The PDK used here is IHP SG13G2 with a modified .lib file: the timing, capacitance and power values were changed, while the .lef, .gds and wire RC files are unchanged. All results below are for the modified .lib, and differ from what the original PDK gives.

### src/rtl/mux_rr_arbiter.sv
// mux_rr_arbiter
//   Round-robin arbiter and sequencer for a shared 4:1 data multiplexer.
//   One of four requesters is granted at a time. The mux select is driven
//   from the grant, and the selected data is registered onto `out` with a
//   valid flag. Grant tenure is bounded by MAX_HOLD cycles while other
//   requests are pending.
//
//   Optional feature macro: MUX_ARB_LOCK_EN
//     When it is defined, a `lock` input extends the current grant past
//     MAX_HOLD for as long as the holder keeps requesting.
//
//   Parameters:
//     WIDTH    - data width of a, b, c, d and out
//     MAX_HOLD - consecutive grant cycles before a forced rotation (1..15)
//
//   Ports:
//     clk       - clock; all state updates on the rising edge
//     rst       - synchronous active-high reset
//     req[3:0]  - request lines; bit i requests source i
//     a,b,c,d   - data for sources 0..3
//     lock      - (MUX_ARB_LOCK_EN only) keep the current grant
//     grant     - one-hot grant, or 0 when idle
//     sel       - encoded granted index; holds its last value when idle
//     out       - registered data from the selected source
//     out_valid - out holds data from a granted source
//     busy      - |grant
module mux_rr_arbiter #(
   parameter int unsigned WIDTH    = 3,
   parameter int unsigned MAX_HOLD = 4
) (
   input  logic             clk,
   input  logic             rst,
   input  logic [3:0]       req,
   input  logic [WIDTH-1:0] a,
   input  logic [WIDTH-1:0] b,
   input  logic [WIDTH-1:0] c,
   input  logic [WIDTH-1:0] d,
`ifdef MUX_ARB_LOCK_EN
   input  logic             lock,
`endif
   output logic [3:0]       grant,
   output logic [1:0]       sel,
   output logic [WIDTH-1:0] out,
   output logic             out_valid,
   output logic             busy
);

   localparam logic [3:0] HOLD_MAX = 4'(MAX_HOLD);

   typedef enum logic {IDLE, GRANT} state_t;

   state_t     state, state_n;
   logic [3:0] grant_n;
   logic [1:0] sel_n;
   logic [3:0] hold_cnt, hold_n;
   logic [1:0] last, last_n;
   logic       lock_hold;
   logic [3:0] cand_req;
   logic       win_found;
   logic [1:0] win_idx;

`ifdef MUX_ARB_LOCK_EN
   assign lock_hold = lock;
`else
   assign lock_hold = 1'b0;
`endif

   // First set bit of r searching cyclically from ptr+1.
   function automatic logic [2:0] rr_pick(input logic [3:0] r, input logic [1:0] ptr);
      logic       found;
      logic [1:0] idx;
      logic [1:0] cand;
      found = 1'b0;
      idx   = '0;
      for (int unsigned i = 1; i <= 4; i++) begin
         cand = ptr + 2'(i);
         if (!found && r[cand]) begin
            found = 1'b1;
            idx   = cand;
         end
      end
      return {found, idx};
   endfunction

   // The holder is always excluded: in IDLE grant is 0, on release its req
   // is already 0, and on expiry it must be skipped. One search covers all.
   assign cand_req = req & ~grant;
   assign {win_found, win_idx} = rr_pick(cand_req, last);

   always_comb begin
      state_n = state;
      grant_n = grant;
      sel_n   = sel;
      hold_n  = hold_cnt;
      last_n  = last;
      unique case (state)
         IDLE: begin
            if (win_found) begin
               state_n = GRANT;
               grant_n = 4'b0001 << win_idx;
               sel_n   = win_idx;
               hold_n  = 4'd1;
               last_n  = win_idx;
            end
         end
         GRANT: begin
            if (!req[sel] || (hold_cnt >= HOLD_MAX && !lock_hold)) begin
               if (win_found) begin
                  grant_n = 4'b0001 << win_idx;
                  sel_n   = win_idx;
                  hold_n  = 4'd1;
                  last_n  = win_idx;
               end else if (!req[sel]) begin
                  state_n = IDLE;
                  grant_n = '0;
                  hold_n  = '0;
               end else begin
                  hold_n  = 4'd1;
               end
            end else begin
               hold_n = (hold_cnt < HOLD_MAX) ? hold_cnt + 4'd1 : HOLD_MAX;
            end
         end
         default: state_n = IDLE;
      endcase
   end

   always_ff @(posedge clk) begin
      if (rst) begin
         state    <= IDLE;
         grant    <= '0;
         sel      <= '0;
         hold_cnt <= '0;
         last     <= 2'd3;
      end else begin
         state    <= state_n;
         grant    <= grant_n;
         sel      <= sel_n;
         hold_cnt <= hold_n;
         last     <= last_n;
      end
   end

   logic [WIDTH-1:0] mux_data;

   always_comb begin
      mux_data = a;
      unique case (sel)
         2'd0: mux_data = a;
         2'd1: mux_data = b;
         2'd2: mux_data = c;
         2'd3: mux_data = d;
         default: mux_data = a;
      endcase
   end

   always_ff @(posedge clk) begin
      if (rst) begin
         out       <= '0;
         out_valid <= 1'b0;
      end else if (|grant) begin
         out       <= mux_data;
         out_valid <= 1'b1;
      end else begin
         out_valid <= 1'b0;
      end
   end

   assign busy = |grant;

endmodule

### config.mk
export PLATFORM = ihp-sg13g2
export DESIGN_NAME = mux_rr_arbiter
export DESIGN_NICKNAME = d
export VERILOG_FILES = /design/src/rtl/mux_rr_arbiter.sv
export SDC_FILE = /design/constraint.sdc
export NUM_CORES = 1
export LEC_CHECK = 0
export ABC_AREA = 1
export BUFFER_PORTS_ARGS = -buffer_cell sg13g2_buf_2
export CORE_MARGIN = 20
export CORE_UTILIZATION = 35
export CTS_CLUSTER_DIAMETER = 80
export CTS_CLUSTER_SIZE = 4
export DETAILED_ROUTE_END_ITERATION = 10
export GPL_TIMING_DRIVEN = 1
export LIB_FILES = /design/modified/sg13g2_stdcell_typ_1p20V_25C.lib
export SYNTH_ARGS = -nofsm -noshare
export SYNTH_HDL_FRONTEND = slang
export SYNTH_SLANG_ARGS = --single-unit
### constraint.sdc
create_clock -name clk -period 1.05 [get_ports clk]
set_input_delay 0.21 -clock clk [delete_from_list [all_inputs] [get_ports clk]]
set_output_delay 0.21 -clock clk [all_outputs]
set_load 0.05 [all_outputs]
### ihp-sg13g2_excerpts/config.mk
# Some lines of ihp-sg13g2/config.mk
# A value set with ?= is a default, which the design's own settings replace.
export DONT_USE_CELLS += \
sg13g2_lgcp_1 \
sg13g2_sighold \
sg13g2_slgcp_1 \
sg13g2_dfrbp_2
export IO_PLACER_V ?= Metal2
export IO_PLACER_H ?= Metal3
export CORE_MARGIN ?= 17.5
export PLACE_DENSITY ?= 0.65
export MIN_ROUTING_LAYER    ?= Metal2
export MAX_ROUTING_LAYER    ?= Metal5
### ihp-sg13g2_excerpts/tech.lef
# Some lines of ihp-sg13g2/lef/sg13g2_tech.lef
LAYER Metal2
  TYPE ROUTING ;
  DIRECTION VERTICAL ;
  PITCH 0.48 ;
  WIDTH 0.20 ;
END Metal2
LAYER Metal3
  TYPE ROUTING ;
  DIRECTION HORIZONTAL ;
  PITCH 0.42 ;
  WIDTH 0.20 ;
END Metal3
LAYER Metal4
  TYPE ROUTING ;
  DIRECTION VERTICAL ;
  PITCH 0.48 ;
  WIDTH 0.20 ;
END Metal4
LAYER Metal5
  TYPE ROUTING ;
  DIRECTION HORIZONTAL ;
  PITCH 0.42 ;
  WIDTH 0.20 ;
END Metal5
# Some lines of ihp-sg13g2/lef/sg13g2_stdcell.lef
SITE CoreSite
  CLASS CORE ;
  SIZE 0.48 BY 3.78 ;
END CoreSite
### ihp-sg13g2_excerpts/setRC.tcl
# Some lines of ihp-sg13g2/setRC.tcl
# kohm/um and pF/um, for estimates until the routed wires are extracted.
set_layer_rc -layer Metal2 -resistance 2.53519E-03 -capacitance 1.69121E-04
set_layer_rc -layer Metal3 -resistance 1.54329E-03 -capacitance 1.82832E-04
set_layer_rc -layer Metal4 -resistance 6.31424E-04 -capacitance 1.66454E-04
set_layer_rc -layer Metal5 -resistance 6.84051E-04 -capacitance 8.57431E-05
set_wire_rc -signal -resistance 2.07259E-03 -capacitance 1.73072E-04
set_wire_rc -clock -resistance 2.48603E-03 -capacitance 1.44812E-04
### ihp-sg13g2_excerpts/modified/cells.lib
/* modified .lib (not the original values) */
/* Excerpt of the modified library that the flow read. Cells: for some kinds of gate, the type with
   the most total area after synthesis of run 1. Some cells of the worst setup path after synthesis
   of run 1 are included. Some of that path's arcs have their delay table, with only the index
   points near the path's slews and loads. The other tables are samples, cut to their first index
   points. Other cells, attributes and tables are omitted. */
/* /design/modified/sg13g2_stdcell_typ_1p20V_25C.lib (modified) */
library (sg13g2_stdcell_typ_1p20V_25C) {
  delay_model : table_lookup;
  capacitive_load_unit (1,pf);
  leakage_power_unit : "1pW";
  time_unit : "1ns";
  voltage_unit : "1V";
  input_threshold_pct_fall : 50;
  input_threshold_pct_rise : 50;
  nom_voltage : 1.2;
  output_threshold_pct_fall : 50;
  output_threshold_pct_rise : 50;
  slew_lower_threshold_pct_fall : 20;
  slew_lower_threshold_pct_rise : 20;
  slew_upper_threshold_pct_fall : 80;
  slew_upper_threshold_pct_rise : 80;
  power_lut_template (POWER_7x7ds1) {
    variable_1 : input_transition_time;
    variable_2 : total_output_net_capacitance;
  }
  lu_table_template (TIMING_DELAY_7x7ds1) {
    variable_1 : input_net_transition;
    variable_2 : total_output_net_capacitance;
  }
  power_lut_template (passive_POWER_7x1ds1) {
    variable_1 : input_transition_time;
  }
  cell (sg13g2_a21oi_1) {
    area : 9.072;
    cell_leakage_power : 207.203;
    pin (Y) {
      direction : "output";
      function : "!((A1*A2)+B1)";
      timing () {
        related_pin : "A1";
        timing_sense : negative_unate;
        timing_type : combinational;
        cell_fall (TIMING_DELAY_7x7ds1) {
          index_1 ("0.0186, 0.0966, 0.174");
          index_2 ("0.001, 0.0234");
          values ( \
            "0.0256667, 0.0872801", \
            "0.0446112, 0.114587", \
            "0.0564631, 0.138603" \
          );
        }
      }
      internal_power () {
        related_pin : "B1";
        rise_power (POWER_7x7ds1) {
          index_1 ("0.0186, 0.0966, 0.174");
          index_2 ("0.001, 0.0234, 0.039");
          values ( \
            "0.00224888, 0.00269757, 0.00265618", \
            "0.00218927, 0.00244801, 0.00249617", \
            "0.00234369, 0.00237125, 0.00243092" \
          );
        }
      }
    }
    pin (A1) {
      direction : "input";
      capacitance : 0.00382768;
    }
    pin (A2) {
      direction : "input";
      capacitance : 0.00387285;
    }
    pin (B1) {
      direction : "input";
      capacitance : 0.00365543;
    }
  }
  cell (sg13g2_and3_1) {
    area : 12.7008;
    cell_leakage_power : 145.195;
    pin (X) {
      direction : "output";
      function : "(A*B*C)";
      timing () {
        related_pin : "A";
        timing_sense : positive_unate;
        timing_type : combinational;
        cell_rise (TIMING_DELAY_7x7ds1) {
          index_1 ("0.0186, 0.0966");
          index_2 ("0.001, 0.0234, 0.039");
          values ( \
            "0.0746173, 0.137372, 0.173861", \
            "0.101011, 0.164189, 0.200917" \
          );
        }
      }
    }
    pin (A) {
      direction : "input";
      capacitance : 0.00248501;
    }
    pin (B) {
      direction : "input";
      capacitance : 0.00246412;
    }
    pin (C) {
      direction : "input";
      capacitance : 0.00247203;
    }
  }
  cell (sg13g2_buf_16) {
    area : 45.36;
    cell_leakage_power : 1967.25;
    pin (X) {
      direction : "output";
      function : "A";
      timing () {
        related_pin : "A";
        timing_sense : positive_unate;
        timing_type : combinational;
        cell_rise (TIMING_DELAY_7x7ds1) {
          index_1 ("0.0186, 0.0966, 0.174");
          index_2 ("0.001, 0.3744");
          values ( \
            "0.0537308, 0.124744", \
            "0.0898656, 0.162025", \
            "0.113305, 0.1874" \
          );
        }
      }
    }
    pin (A) {
      direction : "input";
      capacitance : 0.0192664;
    }
  }
  cell (sg13g2_dfrbpq_1) {
    area : 48.9888;
    cell_leakage_power : 622.83;
    pin (Q) {
      direction : "output";
      function : "IQ";
      timing () {
        related_pin : "CLK";
        timing_sense : non_unate;
        timing_type : rising_edge;
        cell_rise (TIMING_DELAY_7x7ds1) {
          index_1 ("0.0186, 0.0966, 0.174");
          index_2 ("0.0648, 0.108");
          values ( \
            "0.239087, 0.323962", \
            "0.265999, 0.35093", \
            "0.284122, 0.369027" \
          );
        }
      }
    }
    pin (CLK) {
      direction : "input";
      capacitance : 0.0025758;
      internal_power () {
        rise_power (passive_POWER_7x1ds1) {
          index_1 ("0.0186, 0.0966, 0.174");
          values ( \
            "0.0138085, 0.0133256, 0.0133586" \
          );
        }
      }
    }
    pin (D) {
      direction : "input";
      capacitance : 0.00132025;
    }
    pin (RESET_B) {
      direction : "input";
      capacitance : 0.00473059;
    }
    ff (IQ,IQN) {
      clear : "RESET_B'";
      clocked_on : "CLK";
      next_state : "D";
    }
  }
  cell (sg13g2_inv_1) {
    area : 5.4432;
    cell_leakage_power : 78.124;
    pin (Y) {
      direction : "output";
      function : "!(A)";
      timing () {
        related_pin : "A";
        timing_sense : negative_unate;
        timing_type : combinational;
        cell_rise (TIMING_DELAY_7x7ds1) {
          index_1 ("0.0186, 0.0966, 0.174");
          index_2 ("0.001, 0.0234");
          values ( \
            "0.0180969, 0.0747093", \
            "0.0350534, 0.112094", \
            "0.0435242, 0.141706" \
          );
        }
      }
    }
    pin (A) {
      direction : "input";
      capacitance : 0.00407178;
    }
  }
  cell (sg13g2_nand2_1) {
    area : 7.2576;
    cell_leakage_power : 168.178;
    pin (Y) {
      direction : "output";
      function : "!(A*B)";
      timing () {
        related_pin : "A";
        timing_sense : negative_unate;
        timing_type : combinational;
        cell_rise (TIMING_DELAY_7x7ds1) {
          index_1 ("0.0186, 0.0966");
          index_2 ("0.001, 0.0234");
          values ( \
            "0.0199918, 0.0764371", \
            "0.0384609, 0.113971" \
          );
        }
      }
    }
    pin (A) {
      direction : "input";
      capacitance : 0.00328996;
    }
    pin (B) {
      direction : "input";
      capacitance : 0.00339506;
    }
  }
  cell (sg13g2_nor2_1) {
    area : 7.2576;
    cell_leakage_power : 142.628;
    pin (Y) {
      direction : "output";
      function : "!(A+B)";
      internal_power () {
        related_pin : "B";
        rise_power (POWER_7x7ds1) {
          index_1 ("0.0186, 0.0966, 0.174");
          index_2 ("0.001, 0.0234, 0.039");
          values ( \
            "0.00276967, 0.00328771, 0.00329082", \
            "0.00266624, 0.00297364, 0.00301768", \
            "0.0028573, 0.00294622, 0.00296983" \
          );
        }
      }
    }
    pin (A) {
      direction : "input";
      capacitance : 0.00294946;
    }
    pin (B) {
      direction : "input";
      capacitance : 0.00283149;
    }
  }
  cell (sg13g2_nor2b_2) {
    area : 12.7008;
    pin (Y) {
      direction : "output";
      function : "!(A+!B_N)";
      timing () {
        related_pin : "A";
        timing_sense : negative_unate;
        timing_type : combinational;
        cell_fall (TIMING_DELAY_7x7ds1) {
          index_1 ("0.0186, 0.0966, 0.174");
          index_2 ("0.001, 0.0468");
          values ( \
            "0.0148386, 0.0563968", \
            "0.0290787, 0.0905849", \
            "0.0365718, 0.116295" \
          );
        }
      }
    }
    pin (A) {
      direction : "input";
      capacitance : 0.0055015;
    }
    pin (B_N) {
      direction : "input";
      capacitance : 0.00260006;
    }
  }
  cell (sg13g2_nor3_2) {
    area : 16.3296;
    pin (Y) {
      direction : "output";
      function : "!(A+B+C)";
      timing () {
        related_pin : "A";
        timing_sense : negative_unate;
        timing_type : combinational;
        cell_rise (TIMING_DELAY_7x7ds1) {
          index_1 ("0.0186, 0.0966, 0.174");
          index_2 ("0.001, 0.0468");
          values ( \
            "0.0516671, 0.20314", \
            "0.0702189, 0.223385", \
            "0.0812335, 0.23947" \
          );
        }
      }
    }
    pin (A) {
      direction : "input";
      capacitance : 0.0055869;
    }
    pin (B) {
      direction : "input";
      capacitance : 0.00557925;
    }
    pin (C) {
      direction : "input";
      capacitance : 0.00540469;
    }
  }
  cell (sg13g2_o21ai_1) {
    area : 9.072;
    cell_leakage_power : 146.902;
    pin (Y) {
      direction : "output";
      function : "!((A1+A2)*B1)";
      timing () {
        related_pin : "A2";
        timing_sense : negative_unate;
        timing_type : combinational;
        cell_fall (TIMING_DELAY_7x7ds1) {
          index_1 ("0.0186, 0.0966");
          index_2 ("0.001, 0.0234");
          values ( \
            "0.0259528, 0.0882242", \
            "0.0412933, 0.111369" \
          );
        }
      }
    }
    pin (A1) {
      direction : "input";
      capacitance : 0.00458531;
    }
    pin (A2) {
      direction : "input";
      capacitance : 0.00454322;
    }
    pin (B1) {
      direction : "input";
      capacitance : 0.0043651;
    }
  }
  cell (sg13g2_tiehi) {
    area : 7.2576;
    cell_leakage_power : 59.2274;
    pin (L_HI) {
      direction : "output";
      function : "1";
    }
  }
}
Results with the modified .lib:
; The excerpt's cells in the synthesized netlist of run 1
[synth_cells_by_type]
columns = cell, count, area_um2
row1 = dfrbpq_1, 16, 783.8
row2 = nor2_1, 36, 261.3
row3 = a21oi_1, 18, 163.3
row4 = o21ai_1, 15, 136.1
row5 = inv_1, 22, 119.8
row6 = nand2_1, 13, 94.3
row7 = nor3_2, 4, 65.3
row8 = buf_16, 1, 45.4
row9 = nor2b_2, 2, 25.4
row10 = and3_1, 1, 12.7
row11 = tiehi, 1, 7.3
row12 = types not in the excerpt (11), 36, 375.5
row13 = all cells, 165, 2090.1

; Slew, load and delay along the worst setup path after synthesis of run 1
; Ideal clock, no wire load.
[synth_launch]
path_type = register to register
launch_clock_arrival_ns = 0.0000
[synth_arcs]
columns = cell, arc, edges, in_slew_ns, load_pF, arc_delay_ns, t_out_ns
row1 = dfrbpq_1, CLK->Q, rise->rise, 0.0000, 0.0688, 0.2406, 0.2406
row2 = nor2_1, A->Y, rise->fall, 0.2026, 0.0154, 0.0985, 0.3392
row3 = inv_1, A->Y, fall->rise, 0.0688, 0.0048, 0.0408, 0.3800
row4 = o21ai_1, A2->Y, rise->fall, 0.0331, 0.0028, 0.0338, 0.4138
row5 = nor2_1, B->Y, fall->rise, 0.0257, 0.0098, 0.0666, 0.4804
row6 = nor2b_2, A->Y, rise->fall, 0.0732, 0.0167, 0.0438, 0.5242
row7 = nor2_2, B->Y, fall->rise, 0.0321, 0.0337, 0.1003, 0.6245
row8 = inv_2, A->Y, rise->fall, 0.1150, 0.0125, 0.0515, 0.6761
row9 = nor3_2, A->Y, fall->rise, 0.0362, 0.0105, 0.0872, 0.7633
row10 = a21oi_1, A1->Y, rise->fall, 0.0757, 0.0028, 0.0448, 0.8082
row11 = nor2_1, B->Y, fall->rise, 0.0305, 0.0013, 0.0302, 0.8384
[synth_capture]
arrival_time_ns = 0.8384
required_time_ns = 0.9670
path_slack_ns = 0.1286

Results with the modified .lib:
==> results.yml, run 1 <==
sta:
  tightestPinTransition_ps: 147
  fmaxAchievable_mhz: 1030
  relSlewSlack_pct: 94.1
  rsz0062_at_grt: "false"
  drv_fanout: 0
  drv_slew: 0
  fin_tns_setup_ps: 0
  fin_skew_ps: 2.36
  finalCritPeriodShare_pct: 92.5
  post-route-min-period_ps: 972
  finalSetupViolCount: 0
  finalHoldViolations: 0
pwr:
  powerDensity_nw_per_um2: 1520
  switching_power_w: 0.00144
  peakVddDrop_v: 0.00955
  switching_share_pct: 36.1
  p_seq_share_pct: 37.5
  finalPower_w: 0.00399
  clkPwrFrac_pct: 11.5
  p_int_w: 0.00255
  combinationalPowerShare_pct: 51.0
  leakage_nw: 209
setup_path:
  crit_fanout: 8
  reg2reg_to: "grant[1]"
  ff2ff_path_depth: 11
  r2r_setup_slack_ps: 80
  cp_data_arrival_time_ps: 1060
  worstPathRequired_ps: 1130
  critical_path.startpoint: "last[0]"
  crit_family: "simple AND/OR/NAND/NOR gates"
  r2r_start: "last[0]"
  path_depth: 11
  max_stage_delay_ps: 180
  crit_type: "reg2reg"
  cpMaxStageDelayCell: "dfrbpq_2"
  end_kind: "flip-flop"
  crit_chain: "buf_1, nor3_2, nor2_1, nand2_2, nor2_2, nor2_2, nor2_2, inv_1, nor2_1, a21oi_1, nor2_1"
  crit_end: "grant[1]"
  critPathLaunchType: "flip-flop"
  crit_buf_inv: 2
drt:
  antenna_left: 0
  dr_wl_metal4_microns: 60
  wl_metal3_mm: 2.13
  wl_per_cell_microns: 19.4
  vias: 1186
  detail_route.iter0.violations: 41
  avgViaCountPerCell: 5.18
  drtPass1Iterations: 4
  remaining_drc_errors: 0
  wl_mm: 4.45
  wl_metal2_mm: 2.26
cts:
  clkTransAtPathRegs_ps: 40
  cts_made_buffers: 5
  holdBufCountCts: 0
  clkLatencyLatePin_ps: 180
  cts_max_level: 2
  cts-root-buf: "buf_4"
  tritoncts: "built"
  clock-sinks: 16
  cts_buffer_depth: 2
die:
  die-area_sq_um: 13800
  core_area_sq_um: 5520
  die_w_microns: 117
  rows: 19
  num_io_pins: 29
  nWellTaps: 0
  die-height_microns: 117
  start_util_pct: 37.9
logic_synthesis:
  seq_area_frac_synth_pct: 37.5
  synth_seq_cells: 16
  synthCells: 165
  synthDistinctLibCells: 22
  avgSynthCellArea_sq_um: 12.7
  syn-cell-area_sq_um: 2090
  ys_warn_count: 1
finish:
  drive_gt1_share_pct: 26.2
  final_area_sq_um: 2630
  final_nets: 249
  final_util_pct: 47.7
  n_antenna_cell: 0
  final_common_cell: "nor2_1"
  area_growth_pct: 26.0
  final_cell_mix: "nor2_1 (35), buf_2 (29), inv_1 (22), a21oi_1 (18), tiehi (16)"
place:
  io_buffer_count: 28
  hpwl_mm: 3.68
  gp_congestion: 0.489
  placed_area_sq_um: 2510
global_routing:
  grt_pass1_wl_mm: 7.01
  grt_max_degree: 9
  grt_antenna_before_repair: 0
  grt_usage_pct: 4.55
  grt_pass1_vias: 1196
  grt.overflow.total: 0
outcome:
  outcome: "finished clean"
run:
  maxCapViolCount: 0
worst_hold_path:
  hp-class: "in2reg"
-- metal layers --
metal	GRT usage, %	share of wire, %	vias up
Metal1	-	-	666
Metal2	10.5	51	508
Metal3	7.99	48	12
Metal4	0	1.3	0
Metal5	0	0	-
-- cells in the mapped netlist, drive strengths merged --
library cell,number,share of area [%]
nand3,1,0.43
nand2,15,5.6
nor4,1,0.52
tiehi,1,0.35
a221oi,3,2.1
buf,1,2.2
nor3,12,6.6
and3,1,0.61
inv,25,6.9
o21ai,15,6.5
a21oi,20,9.2
nor2b,8,3.8
dfrbpq,16,38
a22oi,2,1.0
nor2,44,17
-- cells by family (layout without fill, tap and decap cells) --
| group | after synthesis | count (layout) | synth area share [%] |
|---|---|---|---|
| compound gates | 40 | 40 | 18.8 |
| buf+inv | 26 | 75 | 9.11 |
| flops | 16 | 16 | 37.5 |
| other cells | 1 | 16 | 0.347 |
| simple gates | 82 | 82 | 34.2 |
-- metrics by stage --
stage	std cells	hold WS [ps]	setup WS, ps
after detailed placement	219	194	-1.10
after floorplan	180	184	129
after CTS	224	180	9.99
final	229	182	78.4
after global routing	229	184	3.21
after global placement	219	195	-8.74
-- state kept, by name, indices dropped and copies added (netlist names) --
register / cells
grant: 4
state: 1
sel: 2
out_valid: 1
hold_cnt: 3
out: 3
last: 2
-- layout make-up --
type                       instances  area, sq um
inverter                          25          145
sequential                        16          787
tie                               16          116
timing repair buffer              45          396
fill                             351         2880
multi-input combinational        122         1120
clock buffer                       5         72.6
-- how the worst min path moves through the flow --
stage                     start     endpoint  depth (start not counted)
global route                rst       sel[1]                          2
finish                      rst       sel[1]                          2
detailed placement  hold_cnt[1]  hold_cnt[1]                          2
global placement    hold_cnt[1]  hold_cnt[1]                          2
floorplan           hold_cnt[1]  hold_cnt[1]                          2
CTS                        c[0]       out[0]                          3
-- power groups by stage --
stage / logic [W] / clock network (W) / registers [W]
floorplan: 0.00119 / 0 / 0.00168
finish: 0.00203 / 0.000460 / 0.00150
global route: 0.00221 / 0.000497 / 0.00152
global placement: 0.00194 / 0 / 0.00150
detailed placement: 0.00193 / 0 / 0.00150
CTS: 0.00194 / 0.000476 / 0.00149
-- timing repair --
action                                  4_1_cts  5_1_grt
resized for setup                             0        4
endpoints found under the setup margin        0       10
setup buffers                                 0        5
(Power assumes the default switching activity.)
==> run 2: changes to the inputs <==
--- a/config.mk
+++ b/config.mk
@@ -8,12 +8,13 @@
 export ABC_AREA = 1
 export BUFFER_PORTS_ARGS = -buffer_cell sg13g2_buf_2
 export CORE_MARGIN = 20
-export CORE_UTILIZATION = 35
+export CORE_UTILIZATION = 50
 export CTS_CLUSTER_DIAMETER = 80
 export CTS_CLUSTER_SIZE = 4
 export DETAILED_ROUTE_END_ITERATION = 10
 export GPL_TIMING_DRIVEN = 1
 export LIB_FILES = /design/modified/sg13g2_stdcell_typ_1p20V_25C.lib
+export PLACE_DENSITY = 0.75
 export SYNTH_ARGS = -nofsm -noshare
 export SYNTH_HDL_FRONTEND = slang
 export SYNTH_SLANG_ARGS = --single-unit
Results with the modified .lib:
==> results.yml, run 2 (synthesis gave the netlist of run 1 again) <==
finish:
  fillers: 216
  reg_top3: "grant: 4 flops, hold_cnt: 3 flops, out: 3 flops"
  n_antenna_cell: 0
  largest_reg_flops: 4
  final_cell_mix: "nor2_1 (34), buf_2 (34), inv_1 (21), a21oi_1 (18), tiehi (16)"
  area_growth_pct: 22.7
  final_nets: 240
  multi_input_area_sq_um: 1140
  final_area_sq_um: 2570
  regArea_sq_um: 786
  regMostFlops: "grant"
  drive_gt1_share_pct: 29.1
place:
  dp_slack_ps: 30.8
  hpwl_mm: 3.68
  placed_area_sq_um: 2460
  io_buffer_count: 28
  gp_congestion: 0.562
die:
  rows: 16
  num_io_pins: 29
  die-area_sq_um: 11000
  die-height_microns: 105
  start_util_pct: 53.7
  die_w_microns: 105
  nWellTaps: 0
  core_area_sq_um: 3890
drt:
  avgViaCountPerCell: 5.54
  dr_wl_metal4_microns: 108
  remaining_drc_errors: 0
  detail_route.iter0.violations: 51
  wl_metal2_mm: 2.22
  wl_per_cell_microns: 20.6
  antenna_left: 0
  wl_metal3_mm: 2.20
  drtPass1Iterations: 4
  vias: 1219
  wl_mm: 4.53
sta:
  post-route-min-period_ps: 964
  drv_fanout: 0
  tightestPinTransition_ps: 208
  fmaxAchievable_mhz: 1040
  layout_setup_ws_ps: 85.9
  drv_slew: 0
  finalCritPeriodShare_pct: 91.8
  fin_skew_ps: 12.0
  holdWs_ps: 185
  relSlewSlack_pct: 91.7
  finalHoldViolations: 0
  finalSetupViolCount: 0
  fin_tns_setup_ps: 0
worst_hold_path:
  min_from: "rst"
  hp-class: "in2reg"
setup_path:
  worstPathRequired_ps: 1140
  end_kind: "flip-flop"
  cp_data_arrival_time_ps: 1050
  crit_fanout: 8
  critical_path.startpoint: "last[0]"
  cpMaxStageDelayCell: "dfrbpq_2"
  crit_chain: "buf_8, nor2_2, inv_1, nand2_2, nor3_1, nor2_1, a21oi_1, nand2_1, a21oi_1, a21oi_1, nor2b_1"
  worst_path_most_repeated_cell: "a21oi_1"
  critPathLaunchType: "flip-flop"
  max_stage_delay_ps: 180
  r2r_start: "last[0]"
  crit_type: "reg2reg"
cts:
  clkTransAtPathRegs_ps: 60
  cts_made_buffers: 5
  clock-sinks: 16
  clkLatencyLatePin_ps: 180
  cts_max_level: 2
  cts_buffer_depth: 2
  cts-root-buf: "buf_2"
  tritoncts: "built"
pwr:
  peakVddDrop_v: 0.0198
  powerDensity_nw_per_um2: 1490
  leakage_nw: 110
global_routing:
  grt_usage_pct: 5.96
  grt.overflow.total: 0
  grt_antenna_before_repair: 0
  grt_pass1_wl_mm: 7.21
  grt_max_degree: 9
  grt_pass1_vias: 1183
run:
  maxCapViolCount: 0
outcome:
  outcome: "finished clean"
## run 2: report_power, final
| group | internal (W) | switching (W) |
|---|---|---|
| Clock | 0.000173 | 0.000131 |
| Combinational | 0.000825 | 0.00120 |
| Sequential | 0.00136 | 0.000139 |
| Total | 0.00236 | 0.00147 |
## run 2: per-stage QoR
step	instances	utilization, %	power, W
floorplan	180	-	0.00287
global placement	212	63.3	0.00333
detailed placement	212	63.3	0.00337
CTS	217	64.5	0.00368
global route	220	66.0	0.00404
finish	220	66.0	0.00382
## run 2: routing by layer
metal,part of all wire [%],global-route usage (%),up-vias
Metal3,49,9.75,37
Metal4,2.4,0,0
Metal1,-,-,647
Metal5,0,0,-
Metal2,49,14.7,535
## run 2: worst paths after layout
check | slack, ps | end | depth (start not counted)
setup / recovery | 90 | grant[0] | 11
setup reg to reg | 90 | grant[0] | 11
hold reg to reg | 200 | hold_cnt[1] | 2
hold / removal | 180 | grant[3] | 2
## run 2: area by class of cell
type	count	area share, %
inverter	25	5.73
timing repair buffer	36	12.9
multi-input combinational	122	44.5
clock buffer	5	1.77
tie	16	4.53
sequential	16	30.6
## run 2: what timing repair did
item	CTS	global route
gates resized for setup	0	8
endpoints found under the setup margin	0	9
hold buffers	0	0
setup buffers	0	3
## run 2: worst max-delay path: cells and delay by family (launching register included)
kind                   cells  cell delay [ps]
buffers and inverters      2              140
and+or+nand+nor            6              360
AOI/OAI and AO/OA          3              210
DFF                        1              180
==> run 3: changes to the inputs <==
--- a/config.mk
+++ b/config.mk
@@ -7,7 +7,6 @@
 export LEC_CHECK = 0
 export ABC_AREA = 1
 export BUFFER_PORTS_ARGS = -buffer_cell sg13g2_buf_2
-export CORE_MARGIN = 20
 export CORE_UTILIZATION = 50
 export CTS_CLUSTER_DIAMETER = 80
 export CTS_CLUSTER_SIZE = 4
Results with the modified .lib:
==> results.yml, run 3 (synthesis gave the netlist of run 1 again) <==
die:
  core_area_sq_um: 3890
  nWellTaps: 0
  die_w_microns: 99.7
  die-area_sq_um: 9930
  start_util_pct: 53.7
  die-height_microns: 99.7
  rows: 16
  num_io_pins: 29
setup_path:
  end_kind: "flip-flop"
  crit_fanout: 4
  crit_type: "reg2reg"
  cp_data_arrival_time_ps: 1050
  worstPathRequired_ps: 1150
  critPathLaunchType: "flip-flop"
global_routing:
  grt.overflow.total: 0
  grt_pass1_wl_mm: 6.70
  grt_antenna_before_repair: 0
  grt_pass1_vias: 1166
  grt_usage_pct: 6.20
  grt_max_degree: 9
drt:
  wl_metal3_mm: 2.11
  top_layer_used: "Metal4"
  detail_route.iter0.violations: 60
  drtPass1Iterations: 4
  avgViaCountPerCell: 5.47
  dr_wl_metal4_microns: 86
  wl_mm: 4.23
  vias: 1203
  wl_metal2_mm: 2.03
  antenna_left: 0
  wl_per_cell_microns: 19.2
  remaining_drc_errors: 0
sta:
  relSlewSlack_pct: 92.4
  rsz0062_at_grt: "true"
  post-route-min-period_ps: 953
  drv_slew: 0
  drv_fanout: 0
  layout_setup_ws_ps: 97.2
  finalSetupViolCount: 0
  finalHoldViolations: 0
  finalCritPeriodShare_pct: 90.7
  tightestPinTransition_ps: 190
  fmaxAchievable_mhz: 1050
  fin_skew_ps: 9.19
place:
  io_buffer_count: 28
  gp_congestion: 0.470
  dp_slack_ps: 35.8
  hpwl_mm: 3.55
finish:
  n_antenna_cell: 0
  largest_reg_flops: 4
  final_common_cell: "nor2_1"
  regMostFlops: "grant"
  drive_gt1_share_pct: 27.3
  final_cell_mix: "nor2_1 (36), buf_2 (33), inv_1 (21), a21oi_1 (18), tiehi (16)"
  final_nets: 240
  reg_top3: "grant: 4 flops, hold_cnt: 3 flops, out: 3 flops"
  final_util_pct: 65.6
  area_growth_pct: 22.1
cts:
  cts_max_level: 2
  clock-sinks: 16
  cts-root-buf: "buf_2"
  cts_buffer_depth: 2
  tritoncts: "built"
  clkLatencyLatePin_ps: 180
  clkTransAtPathRegs_ps: 50
  cts_made_buffers: 5
run:
  maxCapViolCount: 0
pwr:
  leakage_nw: 111
  peakVddDrop_v: 0.0229
  powerDensity_nw_per_um2: 1470
outcome:
  outcome: "finished clean"
worst_hold_path:
  hp-class: "in2reg"
## run 3: changes by cell type in the layout (fill, tap and decap cells not counted)
cell | previous run | this run
buf_2 | 34 | 33
nor2_1 | 34 | 36
nand2_2 | 3 | 2
nand2_1 | 12 | 13
nor2_2 | 10 | 8
buf_1 | 6 | 7
## run 3: final cells by class
class / instances / area, sq um
Clock buffer: 5 / 45.4
Fill cell: 220 / 1340
Inverter: 25 / 147
Multi-Input combinational cell: 122 / 1130
Sequential cell: 16 / 786
Tie cell: 16 / 116
Timing Repair Buffer: 36 / 328
## run 3: path summary, 6_finish.rpt
check                     end  slack, ps         from  cells after the start
hold / removal         sel[1]        180          rst                      2
hold reg to reg   hold_cnt[1]        210  hold_cnt[1]                      2
setup / recovery       sel[1]        100     grant[0]                     12
setup reg to reg       sel[1]        100     grant[0]                     12
## run 3: worst max-delay path: stages (launching register included)
cell and delay (ps):
dfrbpq_1 170, inv_1 80, a21oi_1 70, nor2_2 40, nor2_2 60, inv_1 50, nor2_1 50, nand2_1 80
nor2_1 50, nor2b_1 30, nand2_1 60, nand2_1 80, a21oi_1 50
## run 3: report_power, final
part / total [W] / internal (W) / switching (W)
clock: 0.000308 / 0.000173 / 0.000134
combinational: 0.00196 / 0.000800 / 0.00116
sequential: 0.00149 / 0.00136 / 0.000136
total: 0.00376 / 0.00233 / 0.00143
## run 3: routing by layer
layer   vias up  track usage [%]
Metal4        0                0
Metal3       30             10.9
Metal5        -                0
Metal1      650                -
Metal2      523             14.3
## run 3: repair_timing
action | 4_1_cts | 5_1_grt
endpoints found under the hold margin | 0 | 0
setup buffers | 0 | 2
gates resized for setup | 0 | 5
hold buffers | 0 | 0
endpoints found under the setup margin | 0 | 7
## run 3: through the flow
step / instance area (sq um) / instances / hold WS, ps / power [W] / setup TNS, ps
6_report: 2550 / 220 / 181 / 0.00376 / 0
3_3_place_gp: 2470 / 213 / 193 / 0.00333 / 0
4_1_cts: 2510 / 218 / 175 / 0.00368 / 0
5_1_grt: 2550 / 220 / 171 / 0.00399 / -3.57
3_5_place_dp: 2470 / 213 / 198 / 0.00337 / 0
2_1_floorplan: 2200 / 180 / 184 / 0.00287 / 0
